**src/rtl/memory_bank_if.sv**
```systemverilog
// Access bus for memory_bank: one command/address/data request side and a
// registered read-response side.
interface memory_bank_if #(
  parameter int unsigned DATA_WIDTH = 8,
  parameter int unsigned DEPTH      = 8
);
  localparam int unsigned ADDR_WIDTH = $clog2(DEPTH);

  logic                  chip_select;
  logic                  rE;
  logic                  wE;
  logic                  clear;
  logic [ADDR_WIDTH-1:0] address;
  logic [DATA_WIDTH-1:0] data;
  logic [DATA_WIDTH-1:0] dataOut;
  logic                  valid;
  logic                  busy;

  modport master (
    output chip_select,
    output rE,
    output wE,
    output clear,
    output address,
    output data,
    input  dataOut,
    input  valid,
    input  busy
  );

  modport slave (
    input  chip_select,
    input  rE,
    input  wE,
    input  clear,
    input  address,
    input  data,
    output dataOut,
    output valid,
    output busy
  );
endinterface

```
**src/rtl/memory_bank.sv**
```systemverilog
// Single-port register-file memory with registered read data, selectable
// read-first/write-first collision behaviour and a hardware zeroing sweep.
module memory_bank #(
  parameter int unsigned DATA_WIDTH = 8,
  parameter int unsigned DEPTH      = 8,
  parameter int unsigned READ_MODE  = 0
) (
  input logic         clock,
  input logic         reset,
  memory_bank_if.slave bus
);
  localparam int unsigned ADDR_WIDTH = $clog2(DEPTH);
  localparam logic [ADDR_WIDTH-1:0] LastAddr = ADDR_WIDTH'(DEPTH - 1);

  typedef enum logic [0:0] {StIdle, StClear} state_e;

  state_e                state_q;
  logic [ADDR_WIDTH-1:0] pointer_q;
  logic [DATA_WIDTH-1:0] dout_q;
  logic                  valid_q;
  logic                  busy_q;
  logic [DATA_WIDTH-1:0] mem_q [DEPTH];

  logic                  accept;
  logic                  do_clear;
  logic                  do_write;
  logic                  do_read;
  logic [DATA_WIDTH-1:0] rd_word;

  // Clear wins over read/write issued in the same cycle.
  always_comb begin
    accept   = (state_q == StIdle) && bus.chip_select;
    do_clear = accept && bus.clear;
    do_write = accept && bus.wE && !bus.clear;
    do_read  = accept && bus.rE && !bus.clear;
  end

  // Read and write share one address, so any simultaneous access collides.
  always_comb begin
    rd_word = mem_q[bus.address];
    if ((READ_MODE == 1) && do_write) begin
      rd_word = bus.data;
    end
  end

  always_ff @(posedge clock or negedge reset) begin
    if (!reset) begin
      for (int i = 0; i < DEPTH; i++) begin
        mem_q[i] <= '0;
      end
    end else if (state_q == StClear) begin
      mem_q[pointer_q] <= '0;
    end else if (do_write) begin
      mem_q[bus.address] <= bus.data;
    end
  end

  always_ff @(posedge clock or negedge reset) begin
    if (!reset) begin
      state_q   <= StIdle;
      pointer_q <= '0;
      dout_q    <= '0;
      valid_q   <= 1'b0;
      busy_q    <= 1'b0;
    end else begin
      valid_q <= 1'b0;
      case (state_q)
        StIdle: begin
          if (do_clear) begin
            state_q   <= StClear;
            busy_q    <= 1'b1;
            pointer_q <= '0;
          end else if (do_read) begin
            dout_q  <= rd_word;
            valid_q <= 1'b1;
          end
        end
        StClear: begin
          pointer_q <= pointer_q + ADDR_WIDTH'(1);
          if (pointer_q == LastAddr) begin
            state_q <= StIdle;
            busy_q  <= 1'b0;
          end
        end
        default: begin
          state_q <= StIdle;
          busy_q  <= 1'b0;
        end
      endcase
    end
  end

  assign bus.dataOut = dout_q;
  assign bus.valid   = valid_q;
  assign bus.busy    = busy_q;
endmodule

```
**src/flat_wrapper.sv**
```systemverilog
// flat-port wrapper written by rule: the top's interface ports become plain ports
module memory_bank_flat 
#(
  parameter int unsigned DATA_WIDTH = 8,
  parameter int unsigned DEPTH      = 8,
  parameter int unsigned READ_MODE  = 0
)
  (clock, reset, bus_chip_select, bus_rE, bus_wE, bus_clear, bus_address, bus_data, bus_dataOut, bus_valid, bus_busy);
  memory_bank_if #(.DATA_WIDTH(DATA_WIDTH), .DEPTH(DEPTH)) bus_i ();
  input logic clock;
  input logic reset;
  input wire logic [$bits(bus_i.chip_select)-1:0] bus_chip_select;
  input wire logic [$bits(bus_i.rE)-1:0] bus_rE;
  input wire logic [$bits(bus_i.wE)-1:0] bus_wE;
  input wire logic [$bits(bus_i.clear)-1:0] bus_clear;
  input wire logic [$bits(bus_i.address)-1:0] bus_address;
  input wire logic [$bits(bus_i.data)-1:0] bus_data;
  output wire logic [$bits(bus_i.dataOut)-1:0] bus_dataOut;
  output wire logic [$bits(bus_i.valid)-1:0] bus_valid;
  output wire logic [$bits(bus_i.busy)-1:0] bus_busy;
  assign bus_i.chip_select = bus_chip_select;
  assign bus_i.rE = bus_rE;
  assign bus_i.wE = bus_wE;
  assign bus_i.clear = bus_clear;
  assign bus_i.address = bus_address;
  assign bus_i.data = bus_data;
  assign bus_dataOut = bus_i.dataOut;
  assign bus_valid = bus_i.valid;
  assign bus_busy = bus_i.busy;
  memory_bank #(.DATA_WIDTH(DATA_WIDTH), .DEPTH(DEPTH), .READ_MODE(READ_MODE)) u_core (.clock(clock), .reset(reset), .bus(bus_i));
endmodule
```
**config.mk**
```make
export PLATFORM = ihp-sg13g2
export DESIGN_NAME = memory_bank_flat
export DESIGN_NICKNAME = d
export VERILOG_FILES = /design/src/rtl/memory_bank_if.sv /design/src/rtl/memory_bank.sv /design/src/flat_wrapper.sv
export SDC_FILE = /design/constraint.sdc
export NUM_CORES = 1
export LEC_CHECK = 0
export ABC_AREA = 1
export BUFFER_PORTS_ARGS = -buffer_cell sg13g2_buf_2
export CORE_ASPECT_RATIO = 1.75
export CORE_UTILIZATION = 37
export CTS_CLUSTER_DIAMETER = 200
export DETAILED_ROUTE_END_ITERATION = 12
export PLACE_DENSITY_LB_ADDON = 0.05
export SYNTH_ARGS = -nofsm -noshare
export SYNTH_HDL_FRONTEND = slang
export SYNTH_SLANG_ARGS = --single-unit
```
**constraint.sdc**
```tcl
create_clock -name clock -period 1.2 [get_ports clock]
set_clock_uncertainty 0.05 [all_clocks]
set_input_delay 0.06 -clock clock [delete_from_list [all_inputs] [get_ports clock]]
set_output_delay 0.06 -clock clock [all_outputs]
set_load 0.02 [all_outputs]
```
==> metrics.cfg <==
[status]
outcome=complete, but fails checks
violations=fanout limit

[critical_path]
crit_chain=dlygate4sd3_1 > buf_2 > inv_1 > nor2_2 > nand2_2 > nor2_2 > buf_8 > nand2_2 > nand2_1 > nand2_2 > buf_4 > nand2_1 > nand2_1
worst_r2r_path_depth=7
max_stage_delay_ps=350
ff2ff_setup_slack_ps=130
r2r-start=u_core.state_q
path_buf_inv=5
crit_path_start_kind=input port
reg2reg_to=u_core.mem_q[54]
critPathLaunch=bus_chip_select
critPathTopFamily=buffers and inverters
worstPathMaxFanout=7
path_class=input port to flop
critical_path_cell_count=13
crit_required_ps=1330
cp-endpoint=u_core.mem_q[0]
crit_path_end_kind=flop
slowest_stage=dlygate4sd3_1
cp.arrival_ps=1210

[pwr]
sw_frac_of_total_pct=20.50
power_frac_comb_pct=12.2
p_per_area_mw_per_mm2=905.2
total_leakage_power_nw=662.7
peakVddDrop_mv=6.563
p_seq_share_pct=50.9
internal_power_mw=6.142
p_sw_mw=1.584
clkPwrFrac_pct=36.9

[placement]
place_inst=537
hpwl_mm=12.83
io_buffers=26
routabilityCongestion=0.5079

[die]
die_h_um=217.8
die-area_sq_mm=0.03037
taps=0
core-area_sq_mm=0.01851
io_pins=27
rows=47
fp.dieW_um=139.5
start_util_pct=38.18

[drt]
wl_per_cell_um=28.66
postRouteAntennaNets=0
vias_per_cell=6.096
totalWireLength_mm=16.34
vias=3475
drt_pass1_iterations=4
drc_errors=0
drtIter0Drc=182

[finish]
antennaDiodeCount=0
layout.cells.non_filler=570
syn2layout_area_growth_pct=20.80
final_nets=587
drive_above_1_share_pct=14.74

[logic_synthesis]
yosysSeqAreaShare_pct=54.08
syn-cell-area_sq_mm=0.007065
synthesis.nets=489
synth_cell_types=20
ys_ff_latch=78
syn_avg_cell_area_sq_um=14.97
synth_cells=472
ys_warn_count=1

[clock_tree]
ctsRootBufferMaster=buf_8
cts.clk_slew.worst_paths_ps=30
clockBufferDepth=2
clk_latency_ps=290
cts_sinks=78
htreeDepth=4
cts_buffers=17
cts_tree=built

[global_route]
gr-usage-metal4_pct=0.4657
use_metal2_pct=20.55
grt_pass1_vias=3538
gr-total-overflow=0
grt_start_max_net_pins=17
grt-busiest-layer=Metal2
use_metal3_pct=10.99
track_usage_pct=7.716
antenna_found_initial=0
grt_pass1_wl_mm=24.83

[sta]
finalHoldViolCount=0
drv_fanout=1
report.final.slew_viol_count=0
period_share_pct=90.09
setup_viol=0
max_freq_mhz=925.0
min_period_ps=1081
fin_tns_setup_ps=0
whs_ps=97.10
grt_setup_unrepaired=false
max_slew_margin_pct=89.86
tightest_slew_ps=254.3

[run]
cap_violations=0

[worst_hold_path]
min_path_type=input port to flop

## how the worst min path moves through the flow
| stage | slack, ps | cells after the start | startpoint | to |
|---|---|---|---|---|
| after floorplan | 110 | 0 | reset | u_core.bus.busy |
| after global placement | 200 | 3 | bus_data[0] | u_core.mem_q[48] |
| after detailed placement | 210 | 3 | bus_data[0] | u_core.mem_q[40] |
| after CTS | 90 | 5 | bus_wE | u_core.mem_q[52] |
| after global routing | 100 | 6 | bus_wE | u_core.mem_q[11] |
| final | 100 | 5 | bus_wE | u_core.mem_q[52] |
## cells by family after synthesis
group | share of synthesized area (%)
simple gates | 31.15
flops | 54.08
compound gates | 8.603
buf+inv | 6.163
## sequential cells by signal, summed over array words and instances (netlist names)
register	flops
u_core.state_q	1
u_core.pointer_q	3
u_core.bus.valid	1
u_core.bus.busy	1
u_core.mem_q	64
u_core.bus.dataOut	8
## worst reg2reg max path: cells and delay by family, from the launching register on
kind	cells	stage delay [ps]
simple gates	2	190
buf+inv	3	370
compound gates	2	120
flops	1	210
## cell usage after synthesis
cell      instances  area [sq um]
o21ai_1          58         526.2
nor2_2            6         65.32
a21oi_1           9         81.65
nand2_1         144          1045
buf_16            1         45.36
nand2_2          11         119.8
nand2b_1          8         72.58
nand3_1          65         589.7
inv_2             5         36.29
nand3b_1          1         12.70
buf_2             2         18.14
nor2_1           27         196.0
dfrbpq_1         78          3821
buf_1             6         43.55
nand4_1           2         21.77
buf_8             1         23.59
nor3_2            2         32.66
nor3_1            5         45.36
inv_1            36         196.0
buf_4             5         72.58
## area by class of cell
| cell class | count | area (sq um) |
|---|---|---|
| multi-input combinational | 338 | 2814 |
| fill | 1160 | 9970 |
| clock inverter | 2 | 10.89 |
| inverter | 41 | 232.2 |
| clock buffer | 17 | 749.3 |
| timing repair buffer | 94 | 907.2 |
| sequential | 78 | 3821 |
## through the flow
| stage | power, mW | worst slack, ps | utilization [%] | area [sq um] |
|---|---|---|---|---|
| finish | 7.726 | 118.9 | 46.12 | 8535 |
| global route | 8.004 | 19.67 | 46.12 | 8535 |
| CTS | 7.764 | 56.23 | 45.89 | 8491 |
| detailed placement | 4.869 | 76.78 | 40.81 | 7552 |
| global placement | 4.862 | 93.43 | 40.81 | 7552 |
| floorplan | 4.485 | 142.4 | - | 7065 |
## per-layer routing
metal,routed length [um],vias to the layer above
Metal5,0,-
Metal4,894,0
Metal2,8839,1594
Metal3,6604,79
Metal1,-,1802
## placed cells by master (no fill, tap or decap), drive strengths merged
| master | n |
|---|---|
| nor2 | 33 |
| nand2 | 155 |
| a21oi | 9 |
| o21ai | 58 |
| buf | 100 |
| nand4 | 2 |
| dfrbpq | 78 |
| nor3 | 7 |
| nand3 | 65 |
| inv | 43 |
| nand3b | 1 |
| nand2b | 8 |
| dlygate4sd3 | 11 |
## power groups by stage
stage | clock (mW) | combinational, mW | sequential, mW
after CTS | 2.90 | 0.926 | 3.93
after floorplan | 0 | 0.512 | 3.97
after global routing | 2.99 | 1.06 | 3.95
after detailed placement | 0 | 0.902 | 3.97
final | 2.85 | 0.941 | 3.93
after global placement | 0 | 0.897 | 3.96
## timing repair
item	in CTS	in global routing
setup buffers	0	3
endpoints found under the hold margin	29	0
endpoints found under the setup margin	0	30
resized for setup	0	2
hold buffers	11	0
Note: power is estimated with default switching activity, not from simulation.
